--- src/rtl/dm_arbiter.sv ---
// Two-port arbiter/sequencer for the 128-word data memory: IDLE -> ACCESS -> DONE, one access per grant.
// Define DM_ARB_ROUND_ROBIN_EN for round-robin tie-break; otherwise requester A wins every tie.
module dm_arbiter #(
  parameter int AW = 7,
  parameter int DW = 32
) (
  input  logic          clk,
  input  logic          rst,
  input  logic          Req_A,
  input  logic          Write_A,
  input  logic [AW-1:0] Addr_A,
  input  logic [DW-1:0] WData_A,
  output logic          Gnt_A,
  output logic          Done_A,
  output logic [DW-1:0] RData_A,
  input  logic          Req_B,
  input  logic          Write_B,
  input  logic [AW-1:0] Addr_B,
  input  logic [DW-1:0] WData_B,
  output logic          Gnt_B,
  output logic          Done_B,
  output logic [DW-1:0] RData_B,
  output logic          DM_Write,
  output logic [AW-1:0] DM_Addr,
  output logic [DW-1:0] DM_Data_In,
  input  logic [DW-1:0] DM_Data_Out,
  output logic          Busy
);

  typedef enum logic [1:0] {
    S_IDLE   = 2'd0,
    S_ACCESS = 2'd1,
    S_DONE   = 2'd2
  } state_t;

  state_t          state_q, state_d;
  logic            owner_q, owner_d;        // 0 = A, 1 = B
  logic            cmd_write_q, cmd_write_d;
  logic [AW-1:0]   cmd_addr_q, cmd_addr_d;
  logic [DW-1:0]   cmd_data_q, cmd_data_d;
  logic            gnt_a_q, gnt_a_d, gnt_b_q, gnt_b_d;
  logic            done_a_q, done_a_d, done_b_q, done_b_d;
  logic [DW-1:0]   rdata_a_q, rdata_a_d, rdata_b_q, rdata_b_d;
  logic [15:0]     access_count_q, access_count_d;
  logic            pick_b;
`ifdef DM_ARB_ROUND_ROBIN_EN
  logic            last_owner_q, last_owner_d;
`endif

  // Next-state, arbitration and command-latch logic.
  always_comb begin
    state_d        = state_q;
    owner_d        = owner_q;
    cmd_write_d    = cmd_write_q;
    cmd_addr_d     = cmd_addr_q;
    cmd_data_d     = cmd_data_q;
    gnt_a_d        = 1'b0;
    gnt_b_d        = 1'b0;
    done_a_d       = 1'b0;
    done_b_d       = 1'b0;
    rdata_a_d      = rdata_a_q;
    rdata_b_d      = rdata_b_q;
    access_count_d = access_count_q;
    pick_b         = 1'b0;
`ifdef DM_ARB_ROUND_ROBIN_EN
    last_owner_d   = last_owner_q;
`endif
    case (state_q)
      S_IDLE: begin
        if (Req_A && Req_B) begin
`ifdef DM_ARB_ROUND_ROBIN_EN
          pick_b = ~last_owner_q;
`else
          pick_b = 1'b0;
`endif
        end else if (Req_B) begin
          pick_b = 1'b1;
        end else begin
          pick_b = 1'b0;
        end
        if (Req_A || Req_B) begin
          owner_d     = pick_b;
          cmd_write_d = pick_b ? Write_B : Write_A;
          cmd_addr_d  = pick_b ? Addr_B  : Addr_A;
          cmd_data_d  = pick_b ? WData_B : WData_A;
          gnt_a_d     = ~pick_b;
          gnt_b_d     = pick_b;
          state_d     = S_ACCESS;
`ifdef DM_ARB_ROUND_ROBIN_EN
          last_owner_d = pick_b;
`endif
        end else begin
          state_d = S_IDLE;
        end
      end
      S_ACCESS: begin
        if (!cmd_write_q) begin
          if (owner_q) begin
            rdata_b_d = DM_Data_Out;
          end else begin
            rdata_a_d = DM_Data_Out;
          end
        end else begin
          rdata_a_d = rdata_a_q;
        end
        done_a_d       = ~owner_q;
        done_b_d       = owner_q;
        access_count_d = access_count_q + 16'd1;
        state_d        = S_DONE;
      end
      S_DONE: begin
        state_d = S_IDLE;
      end
      default: begin
        state_d = S_IDLE;
      end
    endcase
  end

  // State and output registers with synchronous reset.
  always_ff @(posedge clk) begin
    if (rst) begin
      state_q        <= S_IDLE;
      owner_q        <= 1'b0;
      cmd_write_q    <= 1'b0;
      cmd_addr_q     <= '0;
      cmd_data_q     <= '0;
      gnt_a_q        <= 1'b0;
      gnt_b_q        <= 1'b0;
      done_a_q       <= 1'b0;
      done_b_q       <= 1'b0;
      rdata_a_q      <= '0;
      rdata_b_q      <= '0;
      access_count_q <= 16'd0;
`ifdef DM_ARB_ROUND_ROBIN_EN
      last_owner_q   <= 1'b1;
`endif
    end else begin
      state_q        <= state_d;
      owner_q        <= owner_d;
      cmd_write_q    <= cmd_write_d;
      cmd_addr_q     <= cmd_addr_d;
      cmd_data_q     <= cmd_data_d;
      gnt_a_q        <= gnt_a_d;
      gnt_b_q        <= gnt_b_d;
      done_a_q       <= done_a_d;
      done_b_q       <= done_b_d;
      rdata_a_q      <= rdata_a_d;
      rdata_b_q      <= rdata_b_d;
      access_count_q <= access_count_d;
`ifdef DM_ARB_ROUND_ROBIN_EN
      last_owner_q   <= last_owner_d;
`endif
    end
  end

  // rst gates the write combinationally so a reset in ACCESS never commits a store.
  assign DM_Write   = cmd_write_q & (state_q == S_ACCESS) & ~rst;
  assign DM_Addr    = cmd_addr_q;
  assign DM_Data_In = cmd_data_q;
  assign Busy       = (state_q != S_IDLE);
  assign Gnt_A      = gnt_a_q;
  assign Gnt_B      = gnt_b_q;
  assign Done_A     = done_a_q;
  assign Done_B     = done_b_q;
  assign RData_A    = rdata_a_q;
  assign RData_B    = rdata_b_q;

endmodule
--- config.mk ---
export PLATFORM = ihp-sg13g2
export DESIGN_NAME = dm_arbiter
export DESIGN_NICKNAME = d
export VERILOG_FILES = /design/src/rtl/dm_arbiter.sv
export SDC_FILE = /design/constraint.sdc
export NUM_CORES = 1
export LEC_CHECK = 0
export ABC_AREA = 1
export BUFFER_PORTS_ARGS = -buffer_cell sg13g2_buf_4
export CORE_ASPECT_RATIO = 1.5
export CORE_MARGIN = 30
export CORE_UTILIZATION = 52
export CTS_CLUSTER_DIAMETER = 60
export DETAILED_ROUTE_END_ITERATION = 7
export GPL_TIMING_DRIVEN = 1
export PLACE_DENSITY_LB_ADDON = 0.1
export SLEW_MARGIN = 10
export SYNTH_ARGS = -nofsm -noshare
export SYNTH_HDL_FRONTEND = slang
export SYNTH_SLANG_ARGS = --single-unit
--- constraint.sdc ---
create_clock -name clk -period 1.21 [get_ports clk]
set_input_delay 0 -clock clk [delete_from_list [all_inputs] [get_ports clk]]
set_output_delay 0 -clock clk [all_outputs]
set_load 0.05 [all_outputs]
After elaboration in Yosys (flattened, before gate mapping)
Index checks and enable logic that the tools add are counted.
- flip-flop bits (word level): 111
- output and inout port bits: 109
- bits in latches: 0
- bits in writable memories: 0
- memories kept: 0
- ROM bits: 0
- bits of input ports: 116
- logic and storage cells: 38
- $mul: 0
- reduce and logical (&&, ||, !) cells: 9
- add/subtract/negate cells: 0
- shifts and indexed selects: 0
- bitwise operators: 9
- eq/ne operators: 1
- multiplexer cells: 8
- div/mod/pow operators: 0
- $lt $le $gt $ge: 0
- operators with widths (kind ; number):
    $mux 32 ; 1
    $mux 7 ; 1
    $not 1->1 ; 7
    $reduce_and 3->1 ; 2
    $mux 1 ; 5
    $pmux 2 s2 ; 1
    $reduce_or 3->1 ; 1
    $and 1x1->1 ; 2
    $eq 2x1->1 const B ; 1
    $logic_not 2->1 ; 1
    $reduce_and 2->1 ; 1
    $reduce_bool 2->1 ; 1
    $reduce_or 2->1 ; 1
    $logic_and 1x1->1 ; 1
    $logic_or 1x1->1 ; 1

Depth between registers and ports, before layout
Gate-level depths: netlist (run 1).
- word-level depth: 4
- depth in mapped cells: 7
- depth with buffers taken out: 5

Least setup slack after synthesis (run 1)
No wires, ideal clock.
- path kind: reg-to-reg
- from: reg state_q[0]
- to: reg cmd_addr_q[0], in the netlist DM_Addr[0]
- path buffers: 2
- path slack: 0.266 ns
- stages on the path, launching flop included: 8
- setup time: 0.122 ns
- data required time: 1.088 ns
- period minus slack after synthesis: 0.944 ns
- arrival: 0.822 ns
- cell sequence: dfrbpq_1 -> nor2_1 -> inv_1 -> nor2_2 -> buf_4 -> buf_8 -> o21ai_1 -> nor2_1
- word-level cells in the longest chain between the ends: 2
- ends and longest elaborated chain (item ; RTL line ; text):
    from (decl) ; 36 ; state_t state_q, state_d;
    from (signal assigned) ; 139 ; state_q <= state_d;
    $logic_not 2->1 ; 68 ; case (state_q)
    $reduce_and 2->1 (no source line) ; - ;
    to (signal assigned) ; 142 ; cmd_addr_q <= cmd_addr_d;
    to (decl) ; 39 ; logic [AW-1:0] cmd_addr_q, cmd_addr_d;
Every way passes these cells.
A chain may end at the register's enable or synchronous reset.

Worst setup path in the final report (run 1)
- from: reg state_q[0]
- to: reg rdata_a_q[10], in the netlist RData_A[10]
- word-level cells in the longest chain between the ends: 2
- ends and longest elaborated chain (item ; RTL line ; text):
    $eq 2x1->1 ; 68 ;
    $reduce_and 3->1 (no source line) ; - ;
    to (signal assigned) ; 148 ; rdata_a_q <= rdata_a_d;
    to (decl) ; 43 ; logic [DW-1:0] rdata_a_q, rdata_a_d, rdata_b_q, rdata_b_d;
Every way passes these cells.

==> impl_results.md, run 1 <==
* Run status: finished with violations
* Failing checks: fanout limit
* Share of the yosys chip area belonging to registers at 49.30%
* Total power at 0.01041 W
* Leading area contributor after synthesis: dfrbpq_1
* Largest net degree at the start of global routing at 17
* Switch share at 20.71%
* CTS tree: built
* Max clock buf depth at 2
* Clk_skew at 4.401 ps
* Initial core utilization at 52.36%
* Area occupied by multi-input gates at 4661 sq um
* Clock transition at path regs at 30 ps
* Fin. max-slew vios at 0
* Slew margin rel. at 90.50%
* Crit Path Class: reg2reg
* Syn avg cell area at 16.27 sq um
* Num ports at 225
* Final Net Count at 1220
* TNS Setup at 0 ps
* Crit path arrival time at 1270 ps
* Lkg Pwr at 448.5 nW
* Worst Max-Slew Pin Slew at 238.3 ps
* Placed Instance Area at 15050 sq um
* Reg area at 5438 sq um
* # diodes at 0
* Most common cell after layout, fill and taps aside: buf_4
* Tapcells at 0
* Worst-path maximum fanout at 7
* Netlist cell types at 21
* CP Data Required Time at 1390 ps
* CTS Root Cell: buf_8
* Die X at 178.9 um
* Rows at 47
* Post-CTS Resized at 0
* Detailed-route via count at 5512
* #FFs+latches synth at 111
* Max-fanout violation count at 1
* Via density at 4.997
* Residual DRC at 0
* IO Port Bufs at 224
* # fillers at 856
* Num CTS Buffers at 17
* Final setup viols at 0
* Minimum clock period at 1090 ps
* Clk sinks at 111
* Setup crit end kind: register
* Total GRT Usage at 8.973%
* Yosys top cell area share at 49.30%
* Seq pwr share at 52.1%
* Psw at 0.002156 W
* Largest cells by area after synthesis: dfrbpq_1 49%, nand2b_2 7.9%, nor2b_2 6.9%, nor2b_1 6.9%, nand3_1 5.3%
* Setup crit start kind: register
* F_max at 917.8 MHz
* Die Ht at 238.4 um
* Fin. Hold Viols at 0
* H-tree levels at 4
* Maxcap violations at 0
* Vias in the first global route at 5922
* Remaining antenna violation count at 0
* Worst skew pair latency at 290 ps
* Overflow after GRT at 0
* Most frequent cells in the layout: 227 x buf_4, 111 x dfrbpq_1, 111 x tiehi
* Initial antenna violation count at 0
* DRT Pass-1 Iters at 4
* Internal power at 0.008253 W
* Clock share of power at 28.6%
* Worst hold path type: in2reg
* First-pass GRT wire length at 42740 um
* Pwr dens at 631.2 nW/um^2
* Die Area at 42650 sq um
* Routability Congestion at 0.6182
* Fin area at 16490 sq um
* Comb power frac at 19.3%
* Detailed placement HPWL at 23470 um
* RSZ-0062 raised after global routing: false
* Yosys warns at 1
* Area of the core at 21060 sq um
* Period utilisation layout at 90.05%
* Share of layout cells above drive strength 1 at 34.90%
* Post-layout util at 78.29%
* Max IR drop VDD at 0.01474 V
* Wire per inst at 25.59 um
* Area grow syn2layout at 49.51%
* WL final at 28230 um
* Initial DRC Count at 304
* Post-synthesis cell area at 11030 sq um
* Gate count of the mapped netlist at 678
-- power by group through the flow --
stage          combinational (W)  sequential [W]  clock [W]
5_1_grt                  0.00216         0.00544    0.00315
3_3_place_gp             0.00189         0.00545          0
4_1_cts                  0.00202         0.00542    0.00302
3_5_place_dp             0.00192         0.00547          0
6_report                 0.00201         0.00542    0.00297
2_1_floorplan           0.000833         0.00587          0
-- metal layers --
layer / routed length, um / track usage (%) / part of all wire [%] / up-vias
Metal4: 870 / 0.5826 / 3.1 / 0
Metal3: 12710 / 14.27 / 45 / 97
Metal2: 14640 / 21.76 / 52 / 2455
Metal5: 0 / 0 / 0 / -
Metal1: - / - / - / 2960
-- path summary, 6_finish.rpt --
path / startpoint / to / slack (ps) / cells past startpoint
max reg2reg: state_q[0] / RData_A[10] / 120 / 8
max: state_q[0] / RData_A[10] / 120 / 8
min reg2reg: state_q[0] / Done_A / 330 / 2
min: WData_A[22] / DM_Data_In[22] / 20 / 4
-- final cells by class --
type / instances / share of cell area (%)
Clock inverter: 1 / 0.03301
Clock buffer: 17 / 4.544
Timing Repair Buffer: 348 / 27.95
Inverter: 40 / 1.353
Multi-Input combinational cell: 475 / 28.26
Sequential cell: 111 / 32.97
Tie cell: 111 / 4.885
-- metrics by stage --
| stage | worst slack, ps | instances | hold slack [ps] |
|---|---|---|---|
| finish | 120.4 | 1103 | 15.84 |
| floorplan | 265.8 | 788 | 147.6 |
| global placement | 178.6 | 1043 | 163.9 |
| global route | 3.336 | 1103 | 2.847 |
| CTS | 131.5 | 1103 | 0.5280 |
| detailed placement | 142.1 | 1043 | 163.6 |
-- synth_stat cells, drive strengths merged --
cell / count
and2: 1
buf: 51
dfrbpq: 111
inv: 40
nand2: 69
nand2b: 64
nand3: 65
nor2: 47
nor2b: 144
nor3: 43
o21ai: 42
tiehi: 1
-- flip-flops by register name (all words and copies together), names as in the netlist --
| register | flops |
|---|---|
| DM_Data_In | 32 |
| RData_A | 32 |
| RData_B | 32 |
| DM_Addr | 7 |
| state_q | 2 |
| Done_A | 1 |
| Done_B | 1 |
| Gnt_A | 1 |
| Gnt_B | 1 |
| cmd_write_q | 1 |
| owner_q | 1 |
-- what timing repair did --
action | CTS | global route
endpoints found under the hold margin | 56 | 0
setup buffers | 0 | 0
endpoints found under the setup margin | 0 | 0
hold buffers | 42 | 0
-- critical path, stage by stage, from the launching register on --
cell	delay [ps]
dfrbpq_1	200
inv_2	40
nor3_2	130
buf_2	150
buf_2	110
buf_1	150
nand3_1	110
nand2_1	60
nor2b_2	30
-- kinds of logic (layout without fill, tap and decap cells) --
group | Yosys count | after routing | share of synthesized area (%)
compound gates | 42 | 42 | 3.455
buf+inv | 91 | 406 | 8.373
flops | 111 | 111 | 49.30
other cells | 1 | 111 | 0.06580
simple gates | 433 | 433 | 38.81
No activity file was read; power rests on OpenSTA's default activity.
==> run 2, diff against run 1 <==
Settings changed: BUFFER_PORTS_ARGS -buffer_cell sg13g2_buf_4 to not set, CORE_UTILIZATION 52 to 60, DONT_BUFFER_PORTS set to 1.
==> impl_results.md, run 2 (synthesized netlist as in run 1, its figures left out) <==
* Failing checks: fanout limit
* Comb power frac at 12.4% (-6.9 points)
* Clock share of power at 29.4% (+0.8 points)
* CTS tree: built
* Fin. max-slew vios at 0 (unchanged)
* Worst-path maximum fanout at 5 (-2)
* Rows at 43 (-8.5%)
* CTS Root Cell: buf_8
* Initial DRC Count at 287 (-5.6%)
* Final setup viols at 0 (unchanged)
* Highest metal used: Metal5
* WL final at 28860 um (+2.3%)
* Max IR drop VDD at 0.01060 V (-28%)
* Clk sinks at 111 (unchanged)
* Detailed-routing wirelength on Metal2 at 14050 um (-4.0%)
* Max-fanout violation count at 1 (unchanged)
* Routability Congestion at 0.6078 (-1.7%)
* Maxcap violations at 0 (unchanged)
* Setup crit start kind: register
* Worst Hold Margin at 59.82 ps (+43.98 ps)
* IO Port Bufs at 0 (-100%)
* Crit-path cells: nor2_2 > o21ai_1 > buf_1 > nor3_1 > dlygate4sd3_1 > nor2_1
* Internal power at 0.007968 W (-3.5%)
* Via density at 5.609 (+12%)
* First-pass GRT wire length at 41810 um (-2.2%)
* Area of the core at 17940 sq um (-15%)
* Detailed-route via count at 5385 (-2.3%)
* F_max at 877.9 MHz (-4.3%)
* Switch share at 21.01% (+0.30 points)
* Wire length on Metal4 at 1638 um (+88%)
* Area grow syn2layout at 31.35%
* CP Data Required Time at 1390 ps (about the same)
* Slowest-stage cell, CP: dlygate4sd3_1
* Seq pwr share at 58.2% (+6.1 points)
* Detailed placement HPWL at 20370 um (-13%)
* # fillers at 654 (-24%)
* Total GRT Usage at 9.956% (+0.98 points)
* Setup Fix Bufs, Post-CTS at 0 (unchanged)
* Vias in the first global route at 5441 (-8.1%)
* Total power at 0.01009 W (-3.1%)
* Fin area at 14490 sq um (-12%)
* Crit path arrival time at 1310 ps (+40 ps)
* Overflow after GRT at 0 (unchanged)
* Period utilisation layout at 94.14% (+4.1 points)
* Minimum clock period at 1139 ps (+49.51 ps)
* Initial antenna violation count at 0 (unchanged)
* Placed Instance Area at 11870 sq um (-21%)
* Residual DRC at 0 (unchanged)
* Worst Max-Slew Pin Slew at 287.6 ps (+49.32 ps)
* Initial core utilization at 61.47% (+9.1 points)
* Lkg Pwr at 353.5 nW (-21%)
* Num ports at 225 (unchanged)
* Worst hold path type: in2reg
* Fin. Hold Viols at 0 (unchanged)
* Crit Path Class: reg2reg
* Worst skew pair latency at 300 ps (about the same)
* Pwr dens at 696.3 nW/um^2 (+10%)
* Die Area at 38590 sq um (-9.5%)
* Num CTS Buffers at 17 (unchanged)
* RSZ-0062 raised after global routing: false
* Run status: finished with violations
* Largest net degree at the start of global routing at 17 (unchanged)
* H-tree levels at 4 (unchanged)
* Max clock buf depth at 2 (unchanged)
* Most frequent cells in the layout: 114 x dlygate4sd3_1, 111 x dfrbpq_1, 111 x tiehi
* Wire per inst at 30.07 um (+17%)
* Die Ht at 226.1 um (-5.2%)
* Setup crit end kind: register
* Tapcells at 0 (unchanged)
* DRT Pass-1 Iters at 4 (unchanged)
* Clk_skew at 9.018 ps (+4.617 ps)
* Metal3 routed WL at 13160 um (+3.5%)
* Remaining antenna violation count at 0 (unchanged)
* Most common cell after layout, fill and taps aside: dlygate4sd3_1
* Final Net Count at 1077 (-12%)
* Worst path max stage delay at 390 ps (+190 ps)
* Clock transition at path regs at 30 ps (about the same)
* # diodes at 0 (unchanged)
* Psw at 0.002119 W (-1.7%)
* Share of layout cells above drive strength 1 at 17.08% (-18 points)
* Slew margin rel. at 88.53% (-2.0 points)
* TNS Setup at 0 ps (unchanged)
* Die X at 170.7 um (-4.6%)
## run 2: cell type report
class | instances | area, sq um | share of cell area (%)
multi-input cells | 475 | 4665 | 32.20
repair buffers | 205 | 2602 | 17.96
inverters | 40 | 223.2 | 1.540
clock inverters | 1 | 5.443 | 0.03757
tie cells | 111 | 805.6 | 5.560
clock buffers | 17 | 749.3 | 5.172
flip-flops and latches | 111 | 5438 | 37.53
## run 2: path summary, 6_finish.rpt
path | cells past startpoint | to | start | slack [ps]
setup / recovery | 6 | DM_Data_In[27] | state_q[0] | 70
hold / removal | 4 | DM_Data_In[29] | Req_A | 60
setup reg to reg | 6 | DM_Data_In[27] | state_q[0] | 70
hold reg to reg | 2 | Done_A | state_q[0] | 340
## run 2: worst max-delay path: cells and delay by family, from the launching register on
kind | cells | cell delay (ps)
buffers and inverters | 2 | 530
AND/OR/NAND/NOR | 3 | 220
flip-flops | 1 | 200
AO/OA/AOI/OAI | 1 | 70
## run 2: layer usage
metal | track usage [%] | vias up
Metal5 | 0 | -
Metal1 | - | 2679
Metal3 | 15.81 | 240
Metal4 | 1.032 | 2
Metal2 | 23.85 | 2464
## run 2: metrics by stage
stage          std cells  worst slack [ps]  util (%)
6_report             960             70.90     80.74
5_1_grt              960             11.67     80.74
4_1_cts              960             48.82     80.71
3_5_place_dp         828             124.2     66.13
3_3_place_gp         828             151.6     66.13
2_1_floorplan        788             265.8         -
## run 2: what timing repair did
action	in CTS	in global routing
setup endpoints to repair	0	2
gates resized for setup	0	2
hold buffers	114	0
hold endpoints to repair	110	0
## run 2: power by group through the flow
stage | clock, W | sequential, W | combinational, W
floorplan | 0 | 0.00587 | 0.000833
global placement | 0 | 0.00592 | 0.000939
detailed placement | 0 | 0.00593 | 0.000959
CTS | 0.00301 | 0.00588 | 0.00119
global route | 0.00313 | 0.00590 | 0.00135
finish | 0.00296 | 0.00587 | 0.00125
==> run 3, diff against run 2 <==
Settings changed: CORE_MARGIN 30 to not set, SKIP_LAST_GASP set to 1.
==> impl_results.md, run 3 (synthesized netlist as in run 1, its figures left out) <==
* # fillers at 625 (-4.4%)
* F_max at 861.7 MHz (-1.8%)
* Worst skew pair latency at 290 ps (about the same)
* Remaining antenna violation count at 0 (unchanged)
* IO Port Bufs at 0 (unchanged)
* Non-Filler Instances at 956 (-0.42%)
* Num ports at 225 (unchanged)
* Clk sinks at 111 (unchanged)
* Worst Hold Margin at -6.792 ps (-66.61 ps)
* Die X at 145.7 um (-15%)
* Psw at 0.002103 W (-0.78%)
* Overflow after GRT at 0 (unchanged)
* Clk_skew at 3.619 ps (-5.398 ps)
* Worst Max-Slew Pin Slew at 390.3 ps (+102.7 ps)
* Die Ht at 201.1 um (-11%)
* RSZ-0062 raised after global routing: true
* Clock share of power at 29.3% (about the same)
* Die Area at 29290 sq um (-24%)
* Initial antenna violation count at 0 (unchanged)
* Failing checks: hold timing, fanout limit
* Total GRT Usage at 11.99% (+2.0 points)
* WL final at 25600 um (-11%)
* Slew margin rel. at 84.43% (-4.1 points)
* Initial DRC Count at 444 (+55%)
* Worst setup margin at 49.47 ps (-21.43 ps)
* DRT Pass-1 Iters at 4 (unchanged)
* Fin. Hold Viols at 3 (+3)
* Run status: finished with violations
* Residual DRC at 0 (unchanged)
* Num CTS Buffers at 17 (unchanged)
* Initial core utilization at 61.47% (unchanged)
* Crit path arrival time at 1330 ps (+20 ps)
* Fin. max-slew vios at 0 (unchanged)
* Pwr dens at 695.0 nW/um^2 (-0.18%)
* Wire per inst at 26.78 um (-11%)
* Routability Congestion at 0.6486 (+6.7%)
* Comb power frac at 12.3% (about the same)
* R2R Setup Slk at 50 ps (-20 ps)
* Crit Path Class: reg2reg
* Internal power at 0.007988 W (+0.25%)
* Lkg Pwr at 355.0 nW (+0.42%)
* # placed instances at 823 (-0.60%)
* Minimum clock period at 1161 ps (+21.43 ps)
* Share of layout cells above drive strength 1 at 17.68% (+0.59 points)
* Detailed-routing wirelength on Metal2 at 13350 um (-5.0%)
* Final Net Count at 1073 (-0.37%)
* Switch share at 20.84% (-0.17 points)
* Fin area at 14520 sq um (+0.21%)
* H-tree levels at 4 (unchanged)
* # diodes at 0 (unchanged)
* Detailed placement HPWL at 18120 um (-11%)
* Rows at 43 (unchanged)
* Max-fanout violation count at 1 (unchanged)
* Worst slack, placed at 27.17 ps (-97.00 ps)
* Setup crit end kind: register
* CP Data Required Time at 1380 ps (about the same)
* Clock transition at path regs at 30 ps (about the same)
* Max clock buf depth at 2 (unchanged)
* Worst hold path type: in2reg
* Max IR drop VDD at 0.02858 V (+170%)
* Wire length on Metal4 at 1193 um (-27%)
* Area of the core at 17940 sq um (unchanged)
* Vias in the first global route at 5455 (+0.26%)
* Placed Instance Area at 11910 sq um (+0.40%)
* Area grow syn2layout at 31.63%
* CTS Root Cell: buf_8
* First-pass GRT wire length at 38990 um (-6.7%)
* CTS tree: built
* Detailed-route via count at 5344 (-0.76%)
* Post-layout util at 80.91% (+0.17 points)
* Final setup viols at 0 (unchanged)
* Largest net degree at the start of global routing at 17 (unchanged)
* Metal3 routed WL at 11060 um (-16%)
* Tapcells at 0 (unchanged)
* Worst-path maximum fanout at 8 (+3)
* Via density at 5.590 (-0.35%)
* Most frequent cells in the layout: 111 x dfrbpq_1, 111 x tiehi, 110 x dlygate4sd3_1
* Period utilisation layout at 95.91% (+1.8 points)
* Seq pwr share at 58.4% (+0.2 points)
* Maxcap violations at 0 (unchanged)
* Setup crit start kind: register
[run 3: area by class of cell]
class	instances	area (sq um)	area share, %
repair buffers	201	2633	18.13
clock buffers	17	749.3	5.161
multi-input cells	475	4665	32.13
clock inverters	1	5.443	0.03749
tie cells	111	805.6	5.549
flip-flops and latches	111	5438	37.45
inverters	40	223.2	1.537
[run 3: metal layers]
layer | track usage [%] | share of wire, % | vias up
Metal1 | - | - | 2677
Metal3 | 17.69 | 43 | 214
Metal2 | 31.32 | 52 | 2453
Metal4 | 0.9012 | 4.7 | 0
Metal5 | 0 | 0 | -
[run 3: power by group through the flow]
stage,clock (W),combinational (W),sequential [W]
after floorplan,0,0.000833,0.00587
after global placement,0,0.000916,0.00594
after detailed placement,0,0.000949,0.00595
after CTS,0.00300,0.00119,0.00591
after global routing,0.00312,0.00134,0.00592
final,0.00296,0.00124,0.00590
[run 3: through the flow]
stage	TNS, ps	total power (W)
3_5_place_dp	0	0.006897
2_1_floorplan	0	0.006698
4_1_cts	0	0.01009
6_report	0	0.01009
5_1_grt	-24.26	0.01038
3_3_place_gp	0	0.006860
[run 3: final timing paths]
check | start | endpoint | cells past startpoint
hold / removal | WData_B[0] | DM_Data_In[0] | 3
setup / recovery | state_q[1] | DM_Data_In[0] | 8
setup reg to reg | state_q[1] | DM_Data_In[0] | 8
hold reg to reg | state_q[0] | Done_A | 2
[run 3: worst max-delay path, cell delays in order, from the launching register on]
cell      delay [ps]
dfrbpq_1         200
nor2_2           100
buf_1             90
inv_1             50
nor2_2           170
buf_8            150
buf_1            110
o21ai_1           80
nor2_1            80
[run 3: timing repair]
item                                    CTS  global route
hold endpoints to repair                110             0
resized for setup                         0             5
endpoints found under the setup margin    0            14
hold buffers                            113             0
setup buffers                             0             5
